--- config.mk ---
export PLATFORM = ihp-sg13g2
export DESIGN_NAME = vram_arbiter
export DESIGN_NICKNAME = d
export VERILOG_FILES = /design/src/rtl/vram_arbiter_pkg.sv /design/src/rtl/vram_rd_tag_pipe.sv /design/src/rtl/vram_arbiter.sv
export SDC_FILE = /design/constraint.sdc
export NUM_CORES = 1
export LEC_CHECK = 0
export ABC_AREA = 1
export ABC_CLOCK_PERIOD_IN_PS = 1300
export CAP_MARGIN = 40
export CORE_MARGIN = 20
export CORE_UTILIZATION = 62
export DETAILED_ROUTE_END_ITERATION = 10
export DONT_BUFFER_PORTS = 1
export GPL_ROUTABILITY_DRIVEN = 0
export PLACE_DENSITY = 0.87
export SYNTH_ARGS = -nofsm -noshare
export SYNTH_HDL_FRONTEND = slang
export SYNTH_SLANG_ARGS = --single-unit
--- constraint.sdc ---
create_clock -name clk -period 1.3 [get_ports clk]
set_input_delay 0 -clock clk [delete_from_list [all_inputs] [get_ports clk]]
set_output_delay 0 -clock clk [all_outputs]
set_load 0.02 [all_outputs]
--- src/rtl/vram_arbiter_pkg.sv ---
// vram_arbiter_pkg: shared codes and types for the video SRAM arbiter.
// Latency: n/a (types, constants and one helper function only).
// Backpressure: n/a.
//
// Holds owner codes, bus direction codes, arbiter FSM encodings, the
// read-tag record carried through the return pipe and default bus widths.
package vram_arbiter_pkg;

   // Default SRAM geometry (word address, data width).
   localparam int ADDR_W_DEF = 18;
   localparam int DATA_W_DEF = 16;

   // Width of the host starvation counter; covers HOST_MAX_WAIT up to 255.
   localparam int STARVE_W = 8;

   // Owner of an issued read, used to route returning data.
   localparam logic OWN_DISP = 1'b0;
   localparam logic OWN_HOST = 1'b1;

   // Direction of the last command driven onto the SRAM data bus.
   typedef enum logic {
      DIR_RD = 1'b0,
      DIR_WR = 1'b1
   } dir_e;

   // Arbiter state: IDLE (nothing issued last cycle), ISSUE (a command was
   // granted last cycle), TURN (last cycle was a forced bus-turnaround slot).
   typedef enum logic [1:0] {
      IDLE  = 2'd0,
      ISSUE = 2'd1,
      TURN  = 2'd2
   } arb_state_e;

   // One entry of the read-return tag pipe.
   typedef struct packed {
      logic vld;    // entry belongs to a real read
      logic owner;  // OWN_DISP or OWN_HOST
   } rd_tag_t;

   // Saturating increment used by the starvation counter.
   function automatic logic [STARVE_W-1:0] sat_inc(
      input logic [STARVE_W-1:0] v,
      input logic [STARVE_W-1:0] lim
   );
      return (v >= lim) ? lim : v + STARVE_W'(1);
   endfunction

endpackage

--- src/rtl/vram_rd_tag_pipe.sv ---
// vram_rd_tag_pipe: DEPTH-stage shift of {valid, owner} tags for SRAM reads.
// Latency: a tag pushed in cycle c appears on the output in cycle c+DEPTH.
// Backpressure: none; shifts every cycle, clr empties every stage.
//
// Ports:
//   clk        system clock
//   clr        synchronous clear (drops all in-flight tags)
//   push_vld   1 when the command presented this cycle is a read
//   push_owner owner of that read (OWN_DISP / OWN_HOST)
//   out_vld    oldest stage holds a read whose data is on mem_rdata now
//   out_owner  owner of that read
module vram_rd_tag_pipe
   import vram_arbiter_pkg::*;
#(
   parameter int DEPTH = 2
) (
   input  logic clk,
   input  logic clr,
   input  logic push_vld,
   input  logic push_owner,
   output logic out_vld,
   output logic out_owner
);

   rd_tag_t [DEPTH-1:0] pipe;
   rd_tag_t             tag_in;

   assign tag_in.vld   = push_vld;
   assign tag_in.owner = push_owner;

   // Idle cycles and writes shift in vld=0, so the stage count alone
   // lines each read up with its data on mem_rdata.
   always_ff @(posedge clk) begin
      if (clr) begin
         pipe <= '0;
      end else begin
         pipe[0] <= tag_in;
         for (int i = 1; i < DEPTH; i++) begin
            pipe[i] <= pipe[i-1];
         end
      end
   end

   assign out_vld   = pipe[DEPTH-1].vld;
   assign out_owner = pipe[DEPTH-1].owner;

endmodule

--- src/rtl/vram_arbiter.sv ---
// vram_arbiter: shares one single-port video SRAM between display scan-out
//   reads and host reads/writes; display has priority, host starvation bounded.
// Latency: grant in cycle t -> command on mem_* in t+1 -> rvalid/rdata in t+1+RD_LAT.
// Backpressure: req is held until req && gnt; gnt drops during rst and during
//   the single idle slot inserted when the bus direction must change.
//
// Ports:
//   clk, rst                         clock, synchronous active-high reset
//   disp_req/disp_addr/disp_gnt      display read request, address, grant
//   disp_rvalid/disp_rdata           display read return (one-cycle pulse)
//   host_req/host_we/host_addr/
//   host_wdata/host_gnt              host request (we=1 write), grant
//   host_rvalid/host_rdata           host read return (one-cycle pulse)
//   mem_cs/mem_we/mem_addr/mem_wdata registered SRAM command
//   mem_rdata                        SRAM read data, valid RD_LAT after command
module vram_arbiter
   import vram_arbiter_pkg::*;
#(
   parameter int ADDR_W        = ADDR_W_DEF,
   parameter int DATA_W        = DATA_W_DEF,
   parameter int RD_LAT        = 2,
   parameter int HOST_MAX_WAIT = 8
) (
   input  logic              clk,
   input  logic              rst,
   // display scan-out fetcher
   input  logic              disp_req,
   input  logic [ADDR_W-1:0] disp_addr,
   output logic              disp_gnt,
   output logic              disp_rvalid,
   output logic [DATA_W-1:0] disp_rdata,
   // host bus bridge
   input  logic              host_req,
   input  logic              host_we,
   input  logic [ADDR_W-1:0] host_addr,
   input  logic [DATA_W-1:0] host_wdata,
   output logic              host_gnt,
   output logic              host_rvalid,
   output logic [DATA_W-1:0] host_rdata,
   // external SRAM
   output logic              mem_cs,
   output logic              mem_we,
   output logic [ADDR_W-1:0] mem_addr,
   output logic [DATA_W-1:0] mem_wdata,
   input  logic [DATA_W-1:0] mem_rdata
);

   // Elaboration-time range checks on the parameters.
   if (RD_LAT < 1 || RD_LAT > 4) begin : g_bad_rd_lat
      $error("vram_arbiter: RD_LAT must be in 1..4");
   end
   if (HOST_MAX_WAIT < 1 || HOST_MAX_WAIT > 255) begin : g_bad_max_wait
      $error("vram_arbiter: HOST_MAX_WAIT must be in 1..255");
   end

   localparam logic [STARVE_W-1:0] MAX_WAIT = STARVE_W'(HOST_MAX_WAIT);

   // ------------------------------------------------------------------
   // State
   // ------------------------------------------------------------------
   arb_state_e          state_q;
   dir_e                last_dir_q;   // direction of the last issued command
   logic [STARVE_W-1:0] starve_q;     // consecutive cycles host was refused
   logic                cmd_owner_q;  // owner of the command now on mem_*

   // ------------------------------------------------------------------
   // Arbitration (combinational)
   // ------------------------------------------------------------------
   logic host_starved;
   logic cand_vld;
   logic cand_host;
   dir_e cand_dir;
   logic turn_need;
   logic grant_ok;

   // A starved host pre-empts display; otherwise display wins any tie.
   assign host_starved = host_req && (starve_q == MAX_WAIT);
   assign cand_vld     = disp_req || host_req;
   assign cand_host    = host_starved || (host_req && !disp_req);
   assign cand_dir     = (cand_host && host_we) ? DIR_WR : DIR_RD;

   // Opposite-direction commands need one empty bus slot between them.
   // In TURN that slot has just been spent, so any candidate may go, even
   // if the winner changed during the idle cycle.
   assign turn_need = cand_vld && (state_q != TURN) && (cand_dir != last_dir_q);

   assign grant_ok = !rst && cand_vld && !turn_need;
   assign disp_gnt = grant_ok && !cand_host;
   assign host_gnt = grant_ok && cand_host;

   // ------------------------------------------------------------------
   // FSM, counters and registered SRAM command
   // ------------------------------------------------------------------
   always_ff @(posedge clk) begin
      if (rst) begin
         state_q     <= IDLE;
         last_dir_q  <= DIR_RD;
         starve_q    <= '0;
         cmd_owner_q <= OWN_DISP;
         mem_cs      <= 1'b0;
         mem_we      <= 1'b0;
         mem_addr    <= '0;
         mem_wdata   <= '0;
      end else begin
         // Next state: a pending turnaround dominates; otherwise the state
         // just records whether a command went out this cycle.
         if (turn_need) begin
            state_q <= TURN;
         end else if (grant_ok) begin
            state_q <= ISSUE;
         end else begin
            state_q <= IDLE;
         end

         // Idle slots leave last_dir untouched, so a direction change after
         // a gap still costs one turnaround cycle.
         if (grant_ok) begin
            last_dir_q <= cand_dir;
         end

         if (!host_req || host_gnt) begin
            starve_q <= '0;
         end else begin
            starve_q <= sat_inc(starve_q, MAX_WAIT);
         end

         // Command register. Address/data hold when idle to limit pin toggling.
         mem_cs      <= grant_ok;
         mem_we      <= host_gnt && host_we;
         cmd_owner_q <= host_gnt ? OWN_HOST : OWN_DISP;
         if (disp_gnt) begin
            mem_addr <= disp_addr;
         end else if (host_gnt) begin
            mem_addr <= host_addr;
         end
         if (host_gnt && host_we) begin
            mem_wdata <= host_wdata;
         end
      end
   end

   // ------------------------------------------------------------------
   // Read return routing
   // ------------------------------------------------------------------
   logic tag_vld;
   logic tag_owner;

   // Tags are pushed when the command is on the pins (t+1), so a pipe of
   // RD_LAT stages surfaces each tag exactly when its data is on mem_rdata.
   vram_rd_tag_pipe #(
      .DEPTH (RD_LAT)
   ) u_tag_pipe (
      .clk        (clk),
      .clr        (rst),
      .push_vld   (mem_cs && !mem_we),
      .push_owner (cmd_owner_q),
      .out_vld    (tag_vld),
      .out_owner  (tag_owner)
   );

   // Gated by rst as well so that, with RD_LAT=1, a tag already at the pipe
   // output cannot pulse while reset is asserted.
   assign disp_rvalid = !rst && tag_vld && (tag_owner == OWN_DISP);
   assign host_rvalid = !rst && tag_vld && (tag_owner == OWN_HOST);
   assign disp_rdata  = disp_rvalid ? mem_rdata : '0;
   assign host_rdata  = host_rvalid ? mem_rdata : '0;

endmodule
=== Yosys cells after proc, flatten, opt, wreduce, memory -nomap -nowiden ===
Index checks and enable logic that the tools add are counted.

* Register bits: 52
* Input bits: 73
* Output and inout port bits: 72
* Logic and storage cells: 56

* $add $sub $neg: 1
* Order comparisons: 1
* Equal/unequal tests: 3
* Mux-type cells: 9
* Bitwise logic cells: 1
* Reductions and logical operators: 27

{| class="wikitable"
|+ Operators by type and width
! cell !! count
|-
| 18-bit two-way mux || 2
|-
| 16-bit two-way mux || 2
|-
| 1-bit logical AND || 14
|-
| 8-bit by 1-bit adder with 8-bit output, second input constant || 1
|-
| 8-bit by 4-bit == test with 1-bit output, second input constant || 1
|-
| 8-bit by 4-bit >= comparator with 1-bit output, second input constant || 1
|-
| 1-bit zero test || 6
|-
| 4-bit two-way mux || 1
|-
| 2-bit OR reduction || 2
|-
| 1-bit logical OR || 3
|-
| 1-bit two-way mux || 3
|-
| 3-bit OR reduction || 1
|-
| 2-bit two-way mux || 1
|-
| 2-bit != test, second input constant || 1
|-
| 2-bit nonzero test || 1
|-
| 1-bit != test || 1
|-
| 1-bit inverter || 1
|}

=== Longest topological paths before layout ===
Gate-level depths: netlist (run 1).

* Word-level depth: 12
* Gate-level depth with buffers: 15
* Gate-level depth less buffers: 12

=== Cells and area by module ===
Synthesis (run 1) repeated with hierarchy kept, for this count alone.

* Cell total of the unflattened synthesis: 349
* Area, all modules: 5,018.6 um2

{| class="wikitable"
|+ Modules (own cells, without submodules)
! module !! instances !! cells an instance !! area each (um2) !! seq. area each (um2)
|-
| vram_arbiter || 1 || 336 || 4,742.8 || 2,351.5
|-
| vram_rd_tag_pipe || 1 || 13 || 275.8 || 196.0
|}

=== Worst setup path after synthesis (run 1) ===
Ideal clock, no wire load.

* Path kind: register to register
* Start point: register starve_q[0]
* End point: register mem_addr[10]
* Library setup time: 0.119 ns
* Arrival: 1.055 ns
* Data required time: 1.181 ns
* Slack: 0.126 ns
* Cell stages (with the launch flop): 14
* Buffers on the path: 2
* Period minus slack after synthesis: 1.174 ns
* Cell sequence: dfrbpq_1 -> inv_2 -> nand2_2 -> nor2_2 -> nand2_2 -> nand2_2 -> nand4_1 -> nand3_1 -> buf_2 -> nand3_1 -> inv_4 -> buf_8 -> nor2_2 -> nor2_2

* Cells in the longest elaborated chain, start to end: 11
* Elaborated cells on any way between the ends: 14
* Classes of those cells: eq/ne: 2; mux: 2; reduce/logical: 10

{| class="wikitable"
|+ Ends and longest elaborated chain
! what !! RTL line !! RTL
|-
| start, declared || vram_arbiter.sv:63 || <nowiki>logic [STARVE_W-1:0] starve_q;</nowiki>
|-
| start signal, assigned || vram_arbiter.sv:124 || <nowiki>starve_q <= sat_inc(starve_q, MAX_WAIT);</nowiki>
|-
| 8-bit by 4-bit == test with 1-bit output * || vram_arbiter.sv:77 || <nowiki>assign host_starved = host_req && (starve_q == MAX_WAIT);</nowiki>
|-
| 1-bit logical AND * || vram_arbiter.sv:77 ||
|-
| 1-bit logical OR * || vram_arbiter.sv:79 || <nowiki>assign cand_host = host_starved || (host_req && !disp_req);</nowiki>
|-
| 1-bit logical AND || vram_arbiter.sv:80 || <nowiki>assign cand_dir = (cand_host && host_we) ? DIR_WR : DIR_RD;</nowiki>
|-
| 1-bit two-way mux || vram_arbiter.sv:80 ||
|-
| 1-bit != test || vram_arbiter.sv:85 || <nowiki>assign turn_need = cand_vld && (state_q != TURN) && (cand_dir != last_dir_q);</nowiki>
|-
| 1-bit logical AND || vram_arbiter.sv:85 ||
|-
| 1-bit zero test || vram_arbiter.sv:87 || <nowiki>assign grant_ok = !rst && cand_vld && !turn_need;</nowiki>
|-
| 1-bit logical AND || vram_arbiter.sv:87 ||
|-
| 1-bit logical AND (on tied branches) || vram_arbiter.sv:88, vram_arbiter.sv:89 ||
|-
| 18-bit two-way mux or 2-bit nonzero test (tied branches) || n/a ||
|-
| end signal, assigned || vram_arbiter.sv:132 || <nowiki>mem_addr <= disp_addr;</nowiki>
|-
| end signal, assigned || vram_arbiter.sv:134 || <nowiki>mem_addr <= host_addr;</nowiki>
|-
| end, declared || vram_arbiter.sv:43 || <nowiki>output logic [ADDR_W-1:0] mem_addr,</nowiki>
|}

Every way passes the cells marked *; elsewhere a longest branch is shown, timed or not.
A chain may end at the register's enable or synchronous reset.

=== Worst setup path in the final report (run 1) ===
* Start point: register starve_q[0]
* End point: output port disp_gnt

* Cells in the longest elaborated chain, start to end: 10
* Elaborated cells on any way between the ends: 11
* Classes of those cells: eq/ne: 2; mux: 1; reduce/logical: 8

{| class="wikitable"
|+ Ends and longest elaborated chain
! what !! RTL line !! RTL
|-
| 8-bit by 4-bit == test with 1-bit output * || vram_arbiter.sv:77 ||
|-
| 1-bit logical AND * || vram_arbiter.sv:77 ||
|-
| 1-bit logical OR * || vram_arbiter.sv:79 ||
|-
| 1-bit logical AND || vram_arbiter.sv:80 ||
|-
| 1-bit two-way mux || vram_arbiter.sv:80 ||
|-
| 1-bit != test || vram_arbiter.sv:85 ||
|-
| 1-bit logical AND || vram_arbiter.sv:85 ||
|-
| 1-bit zero test || vram_arbiter.sv:87 ||
|-
| 1-bit logical AND || vram_arbiter.sv:87 ||
|-
| 1-bit logical AND * || vram_arbiter.sv:88 || <nowiki>assign disp_gnt = grant_ok && !cand_host;</nowiki>
|-
| end, declared || vram_arbiter.sv:29 || <nowiki>output logic disp_gnt,</nowiki>
|}

Marked as above.

==> impl_metrics.env, run 1 <==
export IMPL_status="finished, violations left"
export IMPL_violations="setup timing"
export IMPL_htreeDepth=3
export IMPL_post_dp_cell_area_mm2=0.00552
export IMPL_firstDrtPassIters=5
export IMPL_arrival_ns=1.53
export IMPL_setup_viol=46
export IMPL_synth_seq_cells=52
export IMPL_io_pin_count=145
export IMPL_ant_nets=0
export IMPL_io_buffers=0
export IMPL_die_h_um=130
export IMPL_finalClockSkew_ns=0.0118
export IMPL_floorplan_initialDensity_pct=67.0
export IMPL_ctsLongestPathBuffers=2
export IMPL_via_per_inst=6.15
export IMPL_dp_hpwl_um=8680
export IMPL_dp_slack_ns=-0.0714
export IMPL_drive_above_1_share_pct=20.8
export IMPL_clock_latency_ns=0.24
export IMPL_endpoint_kind="output port"
export IMPL_post_synth_num_cell_types=20
export IMPL_core_area_mm2=0.00742
export IMPL_ir_drop_uv=4840
export IMPL_min_period_ns=1.53
export IMPL_n_tap_cell=0
export IMPL_p_leak_nw=122
export IMPL_final_nets=533
export IMPL_metal4_length_um=1280
export IMPL_fin_area_mm2=0.00644
export IMPL_drt_metal2_wl_um=7310
export IMPL_cts_tree="done"
export IMPL_avgSynthCellArea_um2=14.5
export IMPL_diodes=0
export IMPL_wl_per_cell_um=31.9
export IMPL_grt_usage_pct=9.84
export IMPL_path_class="reg2out"
export IMPL_rsz0062_at_grt="yes"
export IMPL_power_density_mw_per_mm2=528
export IMPL_synth_area_leaders="dfrbpq_1 (51%), nand2_1 (8.8%), nor2_1 (8.3%), nand4_1 (4.4%), nor2_2 (4.4%)"
export IMPL_netlist_instances=344
export IMPL_clkSinkCount=52
export IMPL_setup_ws_ns=-0.232
export IMPL_drv_slew=0
export IMPL_yosysTopAreaCell="dfrbpq_1"
export IMPL_r2r_setup_slack_ns=-0.21
export IMPL_mappedNetlistArea_mm2=0.00497
export IMPL_rows=22
export IMPL_maxCapViolCount=0
export IMPL_max_freq_mhz=653
export IMPL_layout_commonest_cell="tiehi"
export IMPL_antenna_found_initial=0
export IMPL_yosysWarnings=1
export IMPL_slew_headroom_pct=90.6
export IMPL_ys_seq_area_share_pct=51.2
export IMPL_drc=0
export IMPL_cp_start_kind="flop"
export IMPL_fp_dieArea_mm2=0.0168
export IMPL_metal3_length_um=6140
export IMPL_clk_pin_slew_ns=0.05
export IMPL_worst_path_max_fanout=3
export IMPL_fin_crit_sh_pct=118
export IMPL_area_growth_synth_to_final_pct=29.5
export IMPL_final_cell_mix="tiehi (52), dfrbpq_1 (49), nor2_1 (47)"
export IMPL_hold_path_class="in2reg"
export IMPL_vias=2843
export IMPL_tightest_slew_ns=0.236
export IMPL_hold_viol=0
export IMPL_grt_pass1_vias=2544
export IMPL_clock_root_buffer="buf_4"
export IMPL_synth_top_area_share_pct=51.2
export IMPL_grt_max_degree=9
export IMPL_dieWidth_um=130
export IMPL_grt_pass1_wl_um=17900
export IMPL_final_util_pct=86.7
export IMPL_cts_buffers=9
export IMPL_wirelength_um=14700
export IMPL_drv_fanout=0
export IMPL_first_iter_violations=237
export IMPL_grt_ovfl_total=0
export IMPL_worst_ep_required_time_ns=1.30
==> what timing repair did <==
action | CTS | global route
hold endpoints to repair | 25 | 1
setup buffers | 8 | 9
setup endpoints to repair | 36 | 43
pin swaps | 3 | 22
gates resized for setup | 10 | 54
hold buffers | 16 | 1
==> state kept, by name (all words and copies together), names as in the netlist, 2 cells and up <==
signal and cells:
starve_q 8, mem_wdata 16, u_tag_pipe.pipe 2, state_q 2, mem_addr 18
==> kinds of logic (layout without fill, tap and decap cells) <==
logic type / after synthesis / count (layout) / share of synthesized area, %
AOI/OAI and AO/OA: 22 / 22 / 4.05
buffers and inverters: 59 / 123 / 8.94
DFF: 52 / 52 / 51.2
other: 2 / 56 / 0.292
and+or+nand+nor: 209 / 209 / 35.5
==> cell usage after synthesis, drive strengths merged <==
cell type  instances
a21oi             20
a22oi              1
buf               21
dfrbpq            52
inv               38
nand2             64
nand3             22
nand4             20
nor2              77
nor2b             23
nor3               3
o21ai              1
tiehi              1
tielo              1
==> layer usage <==
| layer | part of all wire [%] | GRT usage (%) | vias to the layer above |
|---|---|---|---|
| Metal4 | 8.7 | 0.634 | 0 |
| Metal3 | 42 | 14.6 | 198 |
| Metal5 | 0 | 0 | - |
| Metal2 | 50 | 25.6 | 1348 |
| Metal1 | - | - | 1297 |
==> power by group <==
group | switching, mW | internal [mW]
registers | 0.0858 | 2.26
clock network | 0.367 | 0.265
logic | 0.234 | 0.187
==> worst paths after layout <==
kind	from	end	depth (start not counted)
max	starve_q[0]$_SDFF_PP0_	disp_gnt	12
min	host_req	starve_q[2]$_SDFF_PP0_	4
max reg2reg	starve_q[0]$_SDFF_PP0_	last_dir_q$_SDFFE_PP0P_	14
min reg2reg	u_tag_pipe.pipe[1]$_SDFF_PP0_	u_tag_pipe.out_vld$_SDFF_PP0_	1
==> stage by stage <==
stage / total power, mW / hold slack, ns / TNS [ns] / std cells
floorplan: 2.57 / 0.0528 / 0 / 398
finish: 3.40 / 0.0163 / -6.81 / 462
global placement: 2.64 / 0.0582 / 0 / 418
global route: 3.48 / 0.00984 / -10.80 / 462
CTS: 3.26 / -0.118 / -0.000305 / 455
detailed placement: 2.65 / 0.0607 / -0.642 / 418
==> critical path, stage by stage, from the launching register on <==
cell and delay, ns:
dfrbpq_2 0.20, inv_2 0.03, nand2_2 0.07, nor2_2 0.07, nand2_2 0.07, nand2_2 0.05
nand4_1 0.14, nand3_1 0.12, buf_2 0.13, nand3_1 0.15, buf_2 0.13, nor2_2 0.04
buf_2 0.11
==> final cells by class <==
| class | count | area, um2 |
|---|---|---|
| flip-flops and latches | 52 | 2550 |
| fillers | 203 | 989 |
| repair buffers | 72 | 1010 |
| clock inverters | 4 | 21.8 |
| multi-input cells | 231 | 2070 |
| clock buffers | 9 | 131 |
| tie cells | 56 | 406 |
| inverters | 38 | 245 |
(Power assumes the default switching activity.)
==> run 2, diff against run 1 <==
- ABC_AREA: 1 -> unset
- CORE_MARGIN: 20 -> unset
- PLACE_DENSITY: 0.87 -> 0.88
==> impl_metrics.env, run 2 <==
export IMPL_cts_tree="done"
export IMPL_top_regs="mem_addr: 18 flops, mem_wdata: 16 flops, starve_q: 8 flops"
export IMPL_p_leak_nw=105
export IMPL_clock_root_buffer="buf_4"
export IMPL_min_period_ns=1.53
export IMPL_final_setup_tns_ns=-6.28
export IMPL_cp_start_kind="flop"
export IMPL_io_pin_count=145
export IMPL_metal3_length_um=5700
export IMPL_hold_viol=0
export IMPL_floorplan_initialDensity_pct=66.0
export IMPL_metal4_length_um=1600
export IMPL_die_h_um=123
export IMPL_max_freq_mhz=652
export IMPL_slew_headroom_pct=91.3
export IMPL_dieWidth_um=123
export IMPL_largest_register="mem_addr"
export IMPL_worst_ep_required_time_ns=1.41
export IMPL_drv_slew=0
export IMPL_grt_pass1_wl_um=19400
export IMPL_drc=0
export IMPL_clkSinkCount=52
export IMPL_fp_dieArea_mm2=0.0152
export IMPL_cts_buffers=9
export IMPL_worstReg2RegStart="starve_q[7]$_SDFF_PP0_"
export IMPL_yosysMostFrequentCell="mux2_1"
export IMPL_antenna_found_initial=0
export IMPL_arrival_ns=1.65
export IMPL_synth_common_cells="mux2_1 (53), dfrbpq_1 (52), nor2b_1 (40)"
export IMPL_drive_above_1_share_pct=7.77
export IMPL_maxCapViolCount=0
export IMPL_ant_nets=0
export IMPL_ys_seq_area_share_pct=52.8
export IMPL_r2r_end="mem_addr[5]$_SDFFE_PP0P_"
export IMPL_hp_start="disp_addr[8]"
export IMPL_ir_drop_uv=4160
export IMPL_worst_path_max_fanout=8
export IMPL_mappedNetlistArea_mm2=0.00482
export IMPL_diodes=0
export IMPL_ctsLongestPathBuffers=2
export IMPL_avgSynthCellArea_um2=19.8
export IMPL_violations="setup timing"
export IMPL_wl_per_cell_um=38.6
export IMPL_wirelength_um=15400
export IMPL_clk_pin_slew_ns=0.05
export IMPL_dp_slack_ns=-0.0874
export IMPL_hold_depth=2
export IMPL_tightest_slew_ns=0.218
export IMPL_layout_commonest_cell="dlygate4sd3_1"
export IMPL_post_synth_num_cell_types=29
export IMPL_synth_seq_cells=52
export IMPL_yosysWarnings=1
export IMPL_hold_path_class="in2reg"
export IMPL_final_nets=470
export IMPL_via_per_inst=6.37
export IMPL_synth_area_leaders="dfrbpq_1 (53%), mux2_1 (20%), nor2b_1 (7.5%), and2_1 (6.4%), buf_8 (1.5%)"
export IMPL_grt_ovfl_total=0
export IMPL_cp_common_cell="mux2_1"
export IMPL_drt_metal2_wl_um=8070
export IMPL_r2r_setup_slack_ns=-0.23
export IMPL_grt_max_degree=29
export IMPL_area_growth_synth_to_final_pct=41.2
export IMPL_dp_hpwl_um=7660
export IMPL_finalClockSkew_ns=0.00729
export IMPL_power_density_mw_per_mm2=504
export IMPL_path_cells="nor4_2 > nand4_1 > mux2_1 > or4_1 > buf_2 > buf_4 > mux2_1"
export IMPL_htreeDepth=3
export IMPL_switching_share_pct=18.3
export IMPL_firstDrtPassIters=4
export IMPL_first_iter_violations=242
export IMPL_yosysTopAreaCell="dfrbpq_1"
export IMPL_final_cell_mix="dlygate4sd3_1 (72), mux2_1 (53), tiehi (52)"
export IMPL_synth_ff_type="dfrbpq_1"
export IMPL_p_clk_share_pct=19.0
export IMPL_setup_ws_ns=-0.233
export IMPL_nFillCells=149
export IMPL_crit_slowest_cell="nand4_1"
export IMPL_core_area_mm2=0.00730
export IMPL_synth_top_area_share_pct=52.8
export IMPL_largest_register_ff_count=18
export IMPL_power_frac_seq_pct=68.4
export IMPL_whs_endpoint="mem_addr[8]$_SDFFE_PP0P_"
export IMPL_register_area_mm2=0.00255
export IMPL_endpoint_kind="flop"
export IMPL_p_switching_mw=0.627
export IMPL_vias=2543
export IMPL_grt_usage_pct=11.9
export IMPL_drv_fanout=0
export IMPL_p_int_mw=2.81
export IMPL_netlist_instances=244
export IMPL_io_buffers=0
export IMPL_multi_input_area_mm2=0.00204
export IMPL_r2r_cells=7
export IMPL_max_stage_delay_ns=0.23
export IMPL_grt_pass1_vias=2317
export IMPL_clock_latency_ns=0.24
export IMPL_path_class="reg2reg"
export IMPL_rsz0062_at_grt="yes"
export IMPL_status="finished, violations left"
export IMPL_power_mw=3.43
export IMPL_p_comb_share_pct=12.6
export IMPL_n_tap_cell=0
export IMPL_fin_crit_sh_pct=118
export IMPL_setup_viol=40
export IMPL_rows=22
==> run 2: cell count changes after synthesis, moves of 20 or more <==
cell | before | now
nand2_1 | 60 | 3
inv_1 | 34 | 9
and2_1 | 0 | 34
nor2_2 | 20 | 0
mux2_1 | 0 | 53
nor2_1 | 57 | 9
==> run 2: per-stage QoR <==
stage,hold slack [ns],cells,util (%),instance area [um2]
after floorplan,0.0955,298,-,5210
after global placement,0.0753,305,72.1,5270
after detailed placement,0.0778,305,72.1,5270
after CTS,0.000952,391,91.5,6690
after global routing,-0.00558,399,93.2,6810
final,0.0153,399,93.2,6810
==> run 2: how the worst max path moves through the flow <==
| stage | from | end | slack, ns | cells after the start |
|---|---|---|---|---|
| floorplan | starve_q[4]$_SDFF_PP0_ | mem_addr[10]$_SDFFE_PP0P_ | 0.04 | 7 |
| global placement | starve_q[4]$_SDFF_PP0_ | mem_addr[2]$_SDFFE_PP0P_ | -0.01 | 6 |
| detailed placement | starve_q[4]$_SDFF_PP0_ | mem_addr[2]$_SDFFE_PP0P_ | -0.09 | 6 |
| CTS | starve_q[7]$_SDFF_PP0_ | mem_addr[2]$_SDFFE_PP0P_ | -0.14 | 7 |
| global route | starve_q[7]$_SDFF_PP0_ | mem_addr[6]$_SDFFE_PP0P_ | -0.33 | 7 |
| finish | starve_q[7]$_SDFF_PP0_ | mem_addr[5]$_SDFFE_PP0P_ | -0.23 | 7 |
==> run 2: final cells by class <==
cell class / count / area share (%)
clock buffer: 9 / 1.92
clock inverter: 4 / 0.320
inverter: 9 / 0.720
multi-input combinational: 166 / 30.0
sequential: 52 / 37.5
tie: 56 / 5.97
timing repair buffer: 103 / 23.6
==> run 2: critical path: cells and delay by family, from the launching register on <==
kind	cells	cell delay, ns
buffers and inverters	2	0.24
DFF	1	0.19
muxes	2	0.36
and+or+nand+nor	3	0.62
==> run 2: logic make-up after synthesis <==
family	after synthesis	share of synthesized area (%)
other	2	0.301
AO/OA/AOI/OAI	5	1.05
buffers and inverters	24	4.78
XOR/XNOR	3	0.903
multiplexers	53	19.9
flip-flops	52	52.8
AND/OR/NAND/NOR	105	20.2
==> run 2: routing by layer <==
| metal | track usage, % | vias to the layer above | part of all wire [%] |
|---|---|---|---|
| Metal5 | 0 | - | 0.22 |
| Metal4 | 1.01 | 6 | 10 |
| Metal3 | 14.9 | 193 | 37 |
| Metal2 | 34.7 | 1247 | 52 |
| Metal1 | - | 1097 | - |
==> run 2: power by group through the flow <==
stage          clock [mW]  combinational, mW  sequential (mW)
5_1_grt             0.709              0.458             2.35
4_1_cts             0.613              0.379             2.34
2_1_floorplan           0              0.207             2.35
6_report            0.652              0.434             2.35
3_3_place_gp            0              0.215             2.37
3_5_place_dp            0              0.222             2.37
==> run 2: what timing repair did <==
action | in CTS | in global routing
hold buffers | 67 | 6
pin swaps | 5 | 3
setup buffers | 6 | 2
endpoints found under the setup margin | 37 | 41
resized for setup | 14 | 4
endpoints found under the hold margin | 44 | 4
==> run 3, diff against run 2 <==
- PLACE_DENSITY: 0.88 -> 0.8
==> impl_metrics.env, run 3 (synthesis results as in run 2) <==
export IMPL_maxCapViolCount=0
export IMPL_power_mw=3.45
export IMPL_ctsLongestPathBuffers=2
export IMPL_rsz0062_at_grt="yes"
export IMPL_post_dp_cell_area_mm2=0.00526
export IMPL_n_tap_cell=0
export IMPL_p_leak_nw=105
export IMPL_nFillCells=131
export IMPL_stdcell_count=402
export IMPL_dp_hpwl_um=7140
export IMPL_largest_register="mem_addr"
export IMPL_ant_nets=0
export IMPL_place_inst=303
export IMPL_clock_root_buffer="buf_4"
export IMPL_endpoint_kind="flop"
export IMPL_setup_ws_ns=-0.218
export IMPL_drc=0
export IMPL_arrival_ns=1.63
export IMPL_top_regs="mem_addr: 18 flops, mem_wdata: 16 flops, starve_q: 8 flops"
export IMPL_power_density_mw_per_mm2=500
export IMPL_area_growth_synth_to_final_pct=43.2
export IMPL_final_cell_mix="dlygate4sd3_1 (70), mux2_1 (53), dfrbpq_1 (52), tiehi (52), nor2b_1 (40)"
export IMPL_vias=2522
export IMPL_grt_ovfl_total=0
export IMPL_violations="setup timing"
export IMPL_antenna_found_initial=0
export IMPL_clock_latency_ns=0.24
export IMPL_grt_pass1_vias=2414
export IMPL_floorplan_initialDensity_pct=66.0
export IMPL_slew_headroom_pct=89.5
export IMPL_tightest_slew_ns=0.263
export IMPL_fp_dieArea_mm2=0.0152
export IMPL_setup_viol=40
export IMPL_max_freq_mhz=659
export IMPL_core_area_mm2=0.00730
export IMPL_wirelength_um=16400
export IMPL_cts_buffers=9
export IMPL_io_pin_count=145
export IMPL_fin_crit_sh_pct=117
export IMPL_worst_ep_required_time_ns=1.41
export IMPL_largest_register_ff_count=18
export IMPL_dieWidth_um=123
export IMPL_rows=22
export IMPL_status="finished, violations left"
export IMPL_grt_usage_pct=11.7
export IMPL_io_buffers=0
export IMPL_final_util_pct=94.5
export IMPL_hold_path_class="in2reg"
export IMPL_clkSinkCount=52
export IMPL_clk_pin_slew_ns=0.05
export IMPL_hold_viol=0
export IMPL_drive_above_1_share_pct=7.71
export IMPL_cts_tree="done"
export IMPL_finalClockSkew_ns=0.00881
export IMPL_ir_drop_uv=3450
export IMPL_via_per_inst=6.27
export IMPL_wl_per_cell_um=40.8
export IMPL_fin_area_mm2=0.00690
export IMPL_drv_slew=0
export IMPL_cp_start_kind="flop"
export IMPL_drv_fanout=0
export IMPL_final_setup_tns_ns=-6.39
export IMPL_htreeDepth=3
export IMPL_grt_pass1_wl_um=19400
export IMPL_final_nets=473
export IMPL_firstDrtPassIters=4
export IMPL_worst_path_max_fanout=4
export IMPL_diodes=0
export IMPL_die_h_um=123
export IMPL_min_period_ns=1.52
export IMPL_path_class="reg2reg"
export IMPL_layout_commonest_cell="dlygate4sd3_1"
export IMPL_grt_max_degree=25
export IMPL_first_iter_violations=213
[run 3: what timing repair did]
item / 4_1_cts / 5_1_grt
endpoints found under the hold margin: 43 / 3
pin swaps: 6 / 10
setup endpoints to repair: 20 / 45
setup buffers: 17 / 2
hold buffers: 67 / 4
resized for setup: 9 / 16
[run 3: worst paths after layout]
check,from,endpoint,slack [ns],depth (start not counted)
max,starve_q[4]$_SDFF_PP0_,last_dir_q$_SDFFE_PP0P_,-0.22,8
min,disp_req,cmd_owner_q$_SDFF_PP0_,0.04,3
max reg2reg,starve_q[4]$_SDFF_PP0_,last_dir_q$_SDFFE_PP0P_,-0.22,8
min reg2reg,starve_q[2]$_SDFF_PP0_,starve_q[3]$_SDFF_PP0_,0.40,2
[run 3: critical path, stage by stage (launching register included)]
cell	delay [ns]
dfrbpq_1	0.20
nor4_2	0.19
nand4_1	0.19
mux2_1	0.18
or4_1	0.22
buf_2	0.13
buf_1	0.12
inv_1	0.09
o21ai_1	0.09
[run 3: through the flow]
stage / hold WS, ns / setup WS, ns
after floorplan: 0.0955 / 0.0440
after global placement: 0.0819 / -0.00469
after detailed placement: 0.0810 / -0.0439
after CTS: 0.000778 / -0.0911
after global routing: 0.0336 / -0.298
final: 0.0419 / -0.218
[run 3: cell type report]
type	instances	area, um2	share of cell area (%)
Tie cell	56	406	5.89
Sequential cell	52	2550	36.9
Multi-Input combinational cell	166	2040	29.6
Inverter	9	49.0	0.710
Clock inverter	4	21.8	0.315
Clock buffer	9	131	1.89
Timing Repair Buffer	106	1710	24.7
[run 3: routing by layer]
metal	up-vias	track usage [%]	wire (um)
Metal1	1104	-	-
Metal2	1217	31.9	8310
Metal3	197	16.3	6190
Metal4	4	0.672	1890
Metal5	-	0	2
[run 3: report_power, final]
part	switching [mW]	internal, mW
registers	0.0887	2.26
logic	0.167	0.282
clock network	0.388	0.266
total	0.643	2.81
